### config.mk
export PLATFORM = ihp-sg13g2
export DESIGN_NAME = hazard_fwd_ctrl_flat
export DESIGN_NICKNAME = d
export VERILOG_FILES = /design/src/rtl/hazard_pkg.sv /design/src/rtl/hazard_fwd_ctrl_if.sv /design/src/rtl/inst_decode.sv /design/src/rtl/hazard_fwd_ctrl.sv /design/src/flat_wrapper.sv
export SDC_FILE = /design/constraint.sdc
export NUM_CORES = 1
export LEC_CHECK = 0
export ABC_AREA = 1
export BUFFER_PORTS_ARGS = -buffer_cell sg13g2_buf_4
export CORE_MARGIN = 20
export CORE_UTILIZATION = 48
export DETAILED_ROUTE_END_ITERATION = 8
export GPL_ROUTABILITY_DRIVEN = 1
export PLACE_DENSITY = 0.7
export SYNTH_ARGS = -nofsm -noshare
export SYNTH_HDL_FRONTEND = slang
export SYNTH_SLANG_ARGS = --single-unit
### constraint.sdc
create_clock -name clk -period 2.75 [get_ports clk]
set_input_delay 0.275 -clock clk [delete_from_list [all_inputs] [get_ports clk]]
set_output_delay 0.275 -clock clk [all_outputs]
set_load 0.05 [all_outputs]
### src/rtl/hazard_pkg.sv
// hazard_pkg: opcodes, forwarding encodings and FSM states shared by the hazard unit
package hazard_pkg;
    localparam logic [5:0] OP_RTYPE = 6'h00;
    localparam logic [5:0] OP_LW    = 6'h23;
    localparam logic [5:0] OP_ADDI  = 6'h08;
    localparam logic [5:0] OP_ANDI  = 6'h0C;
    localparam logic [5:0] OP_ORI   = 6'h0D;
    localparam logic [5:0] OP_SW    = 6'h2B;
    localparam logic [5:0] OP_BEQ   = 6'h04;
    localparam logic [1:0] FWD_RF    = 2'b00;
    localparam logic [1:0] FWD_EXMEM = 2'b01;
    localparam logic [1:0] FWD_MEMWB = 2'b10;
    typedef enum logic [1:0] {RUN, LU_STALL, BR_FLUSH} state_t;
endpackage

### src/rtl/hazard_fwd_ctrl_if.sv
// hazard_fwd_ctrl_if: pipeline-side signals of the hazard/forwarding unit
interface hazard_fwd_ctrl_if #(
    parameter int CNT_W = 16
);
    logic [31:0]      id_inst;
    logic             id_valid;
    logic             mux_sel_ctrl;
    logic             hold_in;
    logic [1:0]       fwd_ctrl_a;
    logic [1:0]       fwd_ctrl_b;
    logic             pc_write;
    logic             if_id_write;
    logic             id_ex_bubble;
    logic             if_id_flush;
    logic [CNT_W-1:0] stall_cnt;
    logic [CNT_W-1:0] flush_cnt;
    modport master (
        output id_inst, id_valid, mux_sel_ctrl, hold_in,
        input  fwd_ctrl_a, fwd_ctrl_b, pc_write, if_id_write, id_ex_bubble, if_id_flush,
               stall_cnt, flush_cnt
    );
    modport slave (
        input  id_inst, id_valid, mux_sel_ctrl, hold_in,
        output fwd_ctrl_a, fwd_ctrl_b, pc_write, if_id_write, id_ex_bubble, if_id_flush,
               stall_cnt, flush_cnt
    );
endinterface

### src/rtl/inst_decode.sv
// inst_decode: extracts sources, destination and write/load/rt-read flags from an instruction
module inst_decode import hazard_pkg::*; #(
    parameter int REG_AW = 5
) (
    input  logic [31:0]       inst,
    output logic [REG_AW-1:0] rs,
    output logic [REG_AW-1:0] rt,
    output logic [REG_AW-1:0] dst,
    output logic              wr,
    output logic              ld,
    output logic              reads_rt
);
    logic [5:0] op;
    logic       writes;
    logic       unused_bits;
    assign op = inst[31:26];
    assign rs = inst[25 -: REG_AW];
    assign rt = inst[20 -: REG_AW];
    assign unused_bits = ^inst[10:0];
    // Classify the opcode; a write to register 0 is never treated as a producer
    always_comb begin
        dst      = op == OP_RTYPE ? inst[15 -: REG_AW] : rt;
        writes   = op inside {OP_RTYPE, OP_LW, OP_ADDI, OP_ANDI, OP_ORI};
        wr       = writes && dst != '0;
        ld       = op == OP_LW && wr;
        reads_rt = op inside {OP_RTYPE, OP_SW, OP_BEQ};
    end
endmodule

### src/rtl/hazard_fwd_ctrl.sv
// hazard_fwd_ctrl: load-use stall, branch flush and EX/MEM, MEM/WB forwarding control
module hazard_fwd_ctrl import hazard_pkg::*; #(
    parameter int REG_AW = 5,
    parameter int CNT_W  = 16
) (
    input logic              clk,
    input logic              rst_n,
    hazard_fwd_ctrl_if.slave bus
);
    typedef struct packed {
        logic              valid;
        logic [REG_AW-1:0] dst;
        logic              wr;
        logic              ld;
    } slot_t;
    slot_t             ex, mem, wb, id_slot;
    state_t            state, state_nxt;
    logic [REG_AW-1:0] rs, rt, dst;
    logic              wr, ld, reads_rt, lu, br, hold, bubble, unused_bits;
    logic [1:0]        fa, fb, fa_nxt, fb_nxt;
    logic [CNT_W-1:0]  stall_cnt, flush_cnt;

    inst_decode #(.REG_AW(REG_AW)) u_dec (
        .inst(bus.id_inst), .rs(rs), .rt(rt), .dst(dst), .wr(wr), .ld(ld), .reads_rt(reads_rt)
    );

    // Hazard detection, operand source selection and FSM next state
    always_comb begin
        hold      = bus.hold_in;
        br        = bus.mux_sel_ctrl;
        id_slot   = {bus.id_valid, dst, wr, ld};
        lu        = bus.id_valid && ex.valid && ex.ld && (rs == ex.dst || (reads_rt && rt == ex.dst));
        bubble    = br || lu || !bus.id_valid;
        fa_nxt    = ex.valid && ex.wr && rs == ex.dst ? FWD_EXMEM :
                    mem.valid && mem.wr && rs == mem.dst ? FWD_MEMWB : FWD_RF;
        fb_nxt    = !reads_rt ? FWD_RF :
                    ex.valid && ex.wr && rt == ex.dst ? FWD_EXMEM :
                    mem.valid && mem.wr && rt == mem.dst ? FWD_MEMWB : FWD_RF;
        state_nxt = hold ? state : br ? BR_FLUSH : lu ? LU_STALL : RUN;
    end

    assign bus.pc_write     = !rst_n || (!hold && (br || !lu));
    assign bus.if_id_write  = !rst_n || (!hold && (br || !lu));
    assign bus.id_ex_bubble = rst_n && !hold && (br || lu);
    assign bus.if_id_flush  = rst_n && !hold && br;
    assign bus.fwd_ctrl_a   = fa;
    assign bus.fwd_ctrl_b   = fb;
    assign bus.stall_cnt    = stall_cnt;
    assign bus.flush_cnt    = flush_cnt;
    assign unused_bits      = ^{wb, mem.ld};

    // FSM state register
    always_ff @(posedge clk or negedge rst_n) begin
        if (!rst_n) state <= RUN;
        else        state <= state_nxt;
    end

    // Shadow pipeline slots, registered forwarding selects and saturating event counters
    always_ff @(posedge clk or negedge rst_n) begin
        if (!rst_n) begin
            ex        <= '0;
            mem       <= '0;
            wb        <= '0;
            fa        <= FWD_RF;
            fb        <= FWD_RF;
            stall_cnt <= '0;
            flush_cnt <= '0;
        end else if (!hold) begin
            ex  <= bubble ? '0 : id_slot;
            mem <= ex;
            wb  <= mem;
            fa  <= bubble ? FWD_RF : fa_nxt;
            fb  <= bubble ? FWD_RF : fb_nxt;
            if (lu && !br && stall_cnt != '1) stall_cnt <= stall_cnt + 1'b1;
            if (br && flush_cnt != '1) flush_cnt <= flush_cnt + 1'b1;
        end
    end
endmodule

### src/flat_wrapper.sv
// flat-port wrapper written by rule: the top's interface ports become plain ports
module hazard_fwd_ctrl_flat import hazard_pkg::*;
#(
    parameter int REG_AW = 5,
    parameter int CNT_W  = 16
)
  (clk, rst_n, bus_id_inst, bus_id_valid, bus_mux_sel_ctrl, bus_hold_in, bus_fwd_ctrl_a, bus_fwd_ctrl_b, bus_pc_write, bus_if_id_write, bus_id_ex_bubble, bus_if_id_flush, bus_stall_cnt, bus_flush_cnt);
  hazard_fwd_ctrl_if #(.CNT_W(CNT_W)) bus_i ();
  input logic clk;
  input logic rst_n;
  input wire logic [$bits(bus_i.id_inst)-1:0] bus_id_inst;
  input wire logic [$bits(bus_i.id_valid)-1:0] bus_id_valid;
  input wire logic [$bits(bus_i.mux_sel_ctrl)-1:0] bus_mux_sel_ctrl;
  input wire logic [$bits(bus_i.hold_in)-1:0] bus_hold_in;
  output wire logic [$bits(bus_i.fwd_ctrl_a)-1:0] bus_fwd_ctrl_a;
  output wire logic [$bits(bus_i.fwd_ctrl_b)-1:0] bus_fwd_ctrl_b;
  output wire logic [$bits(bus_i.pc_write)-1:0] bus_pc_write;
  output wire logic [$bits(bus_i.if_id_write)-1:0] bus_if_id_write;
  output wire logic [$bits(bus_i.id_ex_bubble)-1:0] bus_id_ex_bubble;
  output wire logic [$bits(bus_i.if_id_flush)-1:0] bus_if_id_flush;
  output wire logic [$bits(bus_i.stall_cnt)-1:0] bus_stall_cnt;
  output wire logic [$bits(bus_i.flush_cnt)-1:0] bus_flush_cnt;
  assign bus_i.id_inst = bus_id_inst;
  assign bus_i.id_valid = bus_id_valid;
  assign bus_i.mux_sel_ctrl = bus_mux_sel_ctrl;
  assign bus_i.hold_in = bus_hold_in;
  assign bus_fwd_ctrl_a = bus_i.fwd_ctrl_a;
  assign bus_fwd_ctrl_b = bus_i.fwd_ctrl_b;
  assign bus_pc_write = bus_i.pc_write;
  assign bus_if_id_write = bus_i.if_id_write;
  assign bus_id_ex_bubble = bus_i.id_ex_bubble;
  assign bus_if_id_flush = bus_i.if_id_flush;
  assign bus_stall_cnt = bus_i.stall_cnt;
  assign bus_flush_cnt = bus_i.flush_cnt;
  hazard_fwd_ctrl #(.REG_AW(REG_AW), .CNT_W(CNT_W)) u_core (.clk(clk), .rst_n(rst_n), .bus(bus_i));
endmodule
# Yosys cells after proc, flatten, opt, wreduce, memory -nomap -nowiden
# Index checks and enable logic that the tools add are counted.
[word_totals] regBits=51
[op_classes] n_addsub=2 n_eq_ne=12 n_mux=9 bitwise_logic=1 n_reduce_logical=35
[ops] op="$add A16 B1 Y16 const B" n=2
[ops] op="$ne A16 B16 Y1 const B" n=2
[ops] op="$eq A5 B5 Y1" n=4
[ops] op="$logic_and A1 B1 Y1" n=19
[ops] op="$eq A6 B4 Y1 const B" n=3
[ops] op="$mux W2" n=7
[ops] op="$eq A6 B6 Y1 const B" n=2
[ops] op="$reduce_bool A5 Y1" n=2
[ops] op="$mux W8" n=1
[ops] op="$eq A6 B3 Y1 const B" n=1
[ops] op="$logic_not A6 Y1" n=1
[ops] op="$logic_not A1 Y1" n=5
[ops] op="$logic_or A1 B1 Y1" n=5
[ops] op="$mux W5" n=1
[ops] op="$reduce_and A2 Y1" n=2
[ops] op="$reduce_bool A3 Y1" n=1
[ops] op="$not A1 Y1" n=1

# Logic depth before layout (Yosys ltp)
# Gate-level depths: netlist of run 1.
[logic_depth] depth_word=9 mapped_depth=13 depth_no_buf=13

# Modules after synthesis
# A second synthesis of run 1 with hierarchy kept.
[unflattened] cells_unflattened=379 area_unflattened_um2=5381.3
[modules_own_cells] module="hazard_fwd_ctrl" instances=1 cells_each=327 area_each_um2=4945.8 seq_area_each_um2=2498.4
[modules_own_cells] module="inst_decode" instances=1 cells_each=52 area_each_um2=435.5 seq_area_each_um2=0.0

# Worst setup path after synthesis of run 1
# No wires, ideal clock.
[synth_timing] path_kind="reg2reg" start="register u_core.stall_cnt[0], in the netlist u_core.bus.stall_cnt[0]" end="register u_core.stall_cnt[4], in the netlist u_core.bus.stall_cnt[4]" setup_ns=0.118 arrival_ns=1.725 required_ns=2.632 slack_ns=0.906 stages_incl_launch_ff=13 period_less_slack_ns=1.844 cell_sequence="dfrbpq_1 nand2_1 nor3_2 nand4_1 nor3_2 nand4_1 nor2b_1 nand3_1 buf_2 nand2_2 buf_8 nand2_1 nand2_1"
[synth_via] elab_chain_cells=3
[synth_lines] element="start, declared" line="hazard_fwd_ctrl.sv:21" rtl="logic [CNT_W-1:0] stall_cnt, flush_cnt;"
[synth_lines] element="start signal, assigned" line="hazard_fwd_ctrl.sv:74" rtl="if (lu && !br && stall_cnt != '1) stall_cnt <= stall_cnt + 1'b1;"
[synth_lines] element="branches (longest 3 deep; another with $add A16 B1 Y16)"
# Parallel ways; which one is timed is not known.
# A chain may end at the register's enable or synchronous reset.

# Worst setup path in the final report of run 1
[layout_timing] start="register u_core.stall_cnt[0], in the netlist u_core.bus.stall_cnt[0]" end="register u_core.stall_cnt[11], in the netlist u_core.bus.stall_cnt[11]"
# The elaborated chain is that of the path after synthesis.

==> run_results.csv, run 1 <==
group,metric,value,unit
sta,min_period_over_period,78.89,%
critical_path,worstPathArrival,2290,ps
placed_design,dpl.cell_count,442,
drt,drtIter0Drc,115,
power_and_ir_drop,power.density,244.7,nW/um2
sta,slew_violations,0,
yosys,yosysTopAreaCell,"dfrbpq_1",
yosys,ys_warn_count,1,
clock_tree,h-tree-depth,3,
yosys,synthTopCellsByCount,"nand2_1 (91), dfrbpq_1 (51), nand3_1 (43), inv_1 (39), o21ai_1 (30)",
drt,vias,2542,
critical_path,critPathSlowestCell,"nand4_1",
critical_path,critPathMaxFanout,8,
worst_hold_path,holdPathStages,2,
yosys,synthMostInstantiatedCell,"nand2_1",
sta,rsz0062_at_grt,"no",
yosys,ys_ff_latch,51,
sta,fin_tns_setup,0,ps
worst_hold_path,hp-class,"primary input to flop",
sta,setup_violations,0,
finish,syn_to_final_growth,20.83,%
placed_design,dp_hpwl,7.910,mm
yosys,syn-cell-area,5331,um2
placed_design,gp_congestion,0.5235,
finish,fin_cells,456,
drt,drc,0,
placed_design,port_buffers,65,
clock_tree,cts_tree,"done",
finish,drive_above_1_share,18.42,%
critical_path,cp-end-kind,"flop",
sta,fin_skew,6.371,ps
clock_tree,post_cts_resize_count,0,
clock_tree,numCtsBuffers,9,
critical_path,critical_path.max_stage_delay,270,ps
die,initial_core_util,49.69,%
grt,grt_pass1_wl,16.26,mm
clock_tree,insertion_delay,240,ps
yosys,synth.top_cell.area_share,46.87,%
critical_path,startpoint_type,"flop",
grt,grt_pass1_vias,2609,
die,die_area,21140,um2
critical_path,path_class,"flop to flop",
sta,min_period,2169,ps
die,rows,27,
power_and_ir_drop,leakage,295.7,nW
yosys,synthesis.nets,405,
critical_path,worstRegToRegCells,11,
critical_path,crit_cells,11,
run_status,status,"completed",
yosys,synthFlopType,"dfrbpq_1",
run,drv_cap,0,
clock_tree,path_clk_slew,50,ps
grt,grt_max_degree,9,
critical_path,worstPathRequired,2870,ps
drt,wl_per_cell,21.78,um
critical_path,crit_buf_inv,2,
finish,n_antenna_cell,0,
yosys,yosysUniqueCellTypes,25,
sta,drv_fanout,0,
sta,slew_headroom,87.00,%
power_and_ir_drop,ir_worst_vdd,2.893,mV
finish,nNetsFinal,490,
die,ioPinCount,77,
grt,grt_use_total,6.671,%
yosys,syn_avg_cell_area,14.49,um2
drt,first_pass_iters,4,
yosys,synth_area_leaders,"dfrbpq_1 (47%), nand2_1 (12%), nand3_1 (7.3%)",
yosys,synth_cells,368,
grt,grt_antenna_before_repair,0,
die,die_y,145.4,um
clock_tree,ctsHoldBuffers,0,
critical_path,crit_chain,"nand2_1 > nor3_2 > nand4_1 > nor3_2 > nand4_1 > nor2b_1 > nand3_1 > buf_1 > buf_1 > nand3_1 > nand2_1",
yosys,synth_seq_area_share,46.87,%
drt,ant_nets,0,
clock_tree,postCtsSetupBuffers,0,
clock_tree,clockBufferDepth,2,
drt,wirelength,9.931,mm
clock_tree,clock_tree.root_cell,"buf_4",
die,core_area,10730,um2
grt,grt-ovfl-total,0,
die,die_w,145.4,um
critical_path,critPathTopFamily,"simple AND/OR/NAND/NOR gates",
sta,hold_violations,0,
clock_tree,numClockSinks,51,
sta,fmax,460.9,MHz
die,taps,0,
drt,avgViaCountPerCell,5.575,
sta,max_slew.worst_pin.slew,326.1,ps
area by class of cell:
class	count	area, um2
Fill cell	623	4287
Sequential cell	51	2498
Clock buffer	9	130.6
Multi-Input combinational cell	266	2477
Inverter	39	212.3
Timing Repair Buffer	86	1096
Clock inverter	5	27.22
power by group:
group          internal, mW  switching, mW
Clock                 0.126          0.163
Combinational        0.0888          0.123
Sequential             1.05         0.0271
placed cells by master (no fill, tap or decap), types with 2 or more instances in the layout:
cell type / count
a21oi_1: 7
a22oi_1: 2
buf_1: 21
buf_4: 74
dfrbpq_1: 51
inv_1: 44
mux2_1: 3
nand2_1: 91
nand2_2: 4
nand2b_1: 7
nand3_1: 43
nand4_1: 8
nor2_1: 14
nor2b_1: 14
nor3_1: 5
nor3_2: 5
nor4_1: 2
o21ai_1: 30
xnor2_1: 17
xor2_1: 11
per-layer routing:
| metal | share of wire [%] | wire length, um | global-route usage, % | vias up |
|---|---|---|---|---|
| Metal4 | 1.8 | 174 | 0 | 0 |
| Metal2 | 54 | 5319 | 17.04 | 1083 |
| Metal1 | - | - | - | 1411 |
| Metal5 | 0 | 0 | 0 | - |
| Metal3 | 45 | 4437 | 10.46 | 48 |
kinds of logic after synthesis:
logic type	after synthesis	synth area share [%]
AOI/OAI and AO/OA	40	6.942
xor gates and xnor gates	28	7.624
buffers and inverters	51	6.671
DFF	51	46.87
muxes	3	1.021
and+or+nand+nor	195	30.87
sequential cells by signal, summed over array words and instances (netlist names):
signal,cells
u_core.bus.fwd_ctrl_b,2
u_core.bus.flush_cnt,16
u_core.bus.fwd_ctrl_a,2
u_core.ex,8
u_core.bus.stall_cnt,16
u_core.mem,7
final timing paths:
check / startpoint / end / slack, ps
min in group asynchronous: rst_n / u_core.bus.flush_cnt[8] / 240
hold reg to reg: u_core.bus.stall_cnt[8] / u_core.bus.stall_cnt[8] / 300
hold / removal: bus_hold_in / u_core.mem[4] / 230
max in group asynchronous: rst_n / u_core.mem[6] / 1810
setup reg to reg: u_core.bus.stall_cnt[0] / u_core.bus.stall_cnt[11] / 580
setup / recovery: u_core.bus.stall_cnt[0] / u_core.bus.stall_cnt[11] / 580
through the flow:
stage          area [um2]  setup WS, ps  hold WS (ps)  power [mW]  util (%)
3_3_place_gp         6283         680.3         292.7       1.299     58.57
6_report             6441         580.5         233.5       1.576     60.04
3_5_place_dp         6283         610.7         291.4       1.305     58.57
4_1_cts              6441         594.7         224.3       1.592     60.04
2_1_floorplan        5331         906.1         278.2       1.213         -
5_1_grt              6441         333.5         214.4       1.634     60.04
Note: power is estimated with default switching activity, not from simulation.
==> inputs of run 2 (changes only) <==
clock period = 2 ns   (was 2.75 ns; I/O delays follow)
==> run_results.csv, run 2 (synthesis gave the netlist of run 1 again) <==
group,metric,value,unit
die,core_area,10730,um2
sta,fin_tns_setup,0,ps
die,taps,0,
clock_tree,path_clk_slew,50,ps
clock_tree,h-tree-depth,3,
power_and_ir_drop,power.density,332.0,nW/um2
grt,grt_pass1_vias,2605,
die,ioPinCount,77,
sta,worst_slack,288.2,ps
die,die_w,145.4,um
clock_tree,cts_tree,"done",
critical_path,crit_chain,"nand2_1 > nor3_2 > nand4_1 > nor3_2 > nand4_1 > nor2b_1 > nand3_1 > buf_2 > buf_4 > nand3_1 > nand2_1",
sta,slew_violations,0,
critical_path,critical_path.max_stage_delay,240,ps
grt,grt_max_degree,9,
placed_design,dpl.cell_count,454,
run_status,status,"completed",
placed_design,port_buffers,65,
clock_tree,numClockSinks,51,
drt,drc,0,
grt,grt_pass1_wl,16.49,mm
grt,grt_use_total,6.793,%
worst_hold_path,hp-class,"primary input to flop",
drt,wirelength,10.17,mm
finish,reg_top3,"u_core.bus.flush_cnt: 16 flops, u_core.bus.stall_cnt: 16 flops, u_core.ex: 8 flops",
critical_path,startpoint_type,"flop",
sta,drv_fanout,0,
sta,min_period,1712,ps
drt,avgViaCountPerCell,5.509,
drt,first_pass_iters,4,
finish,final_common_cell,"nand2_1",
clock_tree,postCtsSetupBuffers,0,
sta,max_slew.worst_pin.slew,315.1,ps
critical_path,crit_buf_inv,2,
power_and_ir_drop,leakage,293.9,nW
clock_tree,insertion_delay,240,ps
drt,vias,2578,
sta,fin_skew,6.907,ps
sta,min_period_over_period,85.59,%
finish,drive_above_1_share,19.02,%
sta,rsz0062_at_grt,"no",
sta,hold_violations,0,
critical_path,cp-end-kind,"flop",
critical_path,worstPathArrival,1840,ps
finish,n_antenna_cell,0,
clock_tree,post_cts_resize_count,0,
critical_path,critPathMaxFanout,8,
critical_path,worstPathRequired,2130,ps
power_and_ir_drop,finalPower,2.177,mW
clock_tree,clockBufferDepth,2,
die,initial_core_util,49.69,%
die,die_y,145.4,um
finish,final_cell_mix,"nand2_1 (91), buf_4 (75), dfrbpq_1 (51)",
finish,fill_cells,598,
finish,fin_cells,468,
die,rows,27,
grt,grt_antenna_before_repair,0,
critical_path,critPathSlowestCell,"dfrbpq_1",
clock_tree,ctsHoldBuffers,0,
placed_design,dp_hpwl,8.215,mm
sta,setup_violations,0,
critical_path,path_class,"flop to flop",
critical_path,critPathTopFamily,"simple AND/OR/NAND/NOR gates",
placed_design,place_ws,237.3,ps
finish,syn_to_final_growth,23.01,%
clock_tree,numCtsBuffers,9,
die,die_area,21140,um2
drt,drtIter0Drc,97,
placed_design,gp_congestion,0.5204,
drt,ant_nets,0,
finish,nNetsFinal,502,
sta,slew_headroom,87.43,%
clock_tree,clock_tree.root_cell,"buf_4",
grt,grt-ovfl-total,0,
drt,wl_per_cell,21.74,um
power_and_ir_drop,ir_worst_vdd,5.028,mV
sta,fmax,584.2,MHz
run,drv_cap,0,
-- run 2: power by group --
group	switching, mW	internal [mW]
logic	0.168	0.123
registers	0.0376	1.44
clock network	0.234	0.174
total	0.439	1.74
-- run 2: final cells by class --
type	instances	area [um2]	area share [%]
Clock buffer	9	130.6	1.992
Clock inverter	5	27.22	0.4151
Inverter	39	212.3	3.237
Multi-Input combinational cell	266	2477	37.77
Sequential cell	51	2498	38.10
Timing Repair Buffer	98	1212	18.48
-- run 2: metrics by stage --
step           utilization (%)  instance area [um2]  hold slack (ps)
4_1_cts                  61.12                 6557            190.1
2_1_floorplan                -                 5331            278.2
3_5_place_dp             59.65                 6399            288.4
6_report                 61.12                 6557            195.8
5_1_grt                  61.12                 6557            197.2
3_3_place_gp             59.65                 6399            290.4
-- run 2: tightest hold or removal path: stages --
cell and delay (ps):
buf_4 70, nor3_1 40, nand4_1 50, o21ai_1 40
-- run 2: metal layers --
metal	track usage (%)	vias to the layer above	wire [um]
Metal1	-	1436	-
Metal2	17.06	1112	5460
Metal3	10.87	30	4535
Metal4	0	0	177
Metal5	0	-	0
-- run 2: final timing paths --
check | startpoint | endpoint | slack (ps) | depth (start not counted)
setup reg to reg | u_core.bus.stall_cnt[0] | u_core.bus.stall_cnt[5] | 290 | 11
min in group asynchronous | rst_n | u_core.bus.stall_cnt[3] | 340 | 2
hold reg to reg | u_core.bus.fwd_ctrl_b[1] | u_core.bus.fwd_ctrl_b[1] | 310 | 2
hold / removal | bus_id_inst[30] | u_core.ex[0] | 200 | 4
setup / recovery | u_core.bus.stall_cnt[0] | u_core.bus.stall_cnt[5] | 290 | 11
max in group asynchronous | rst_n | u_core.bus.flush_cnt[10] | 1160 | 4
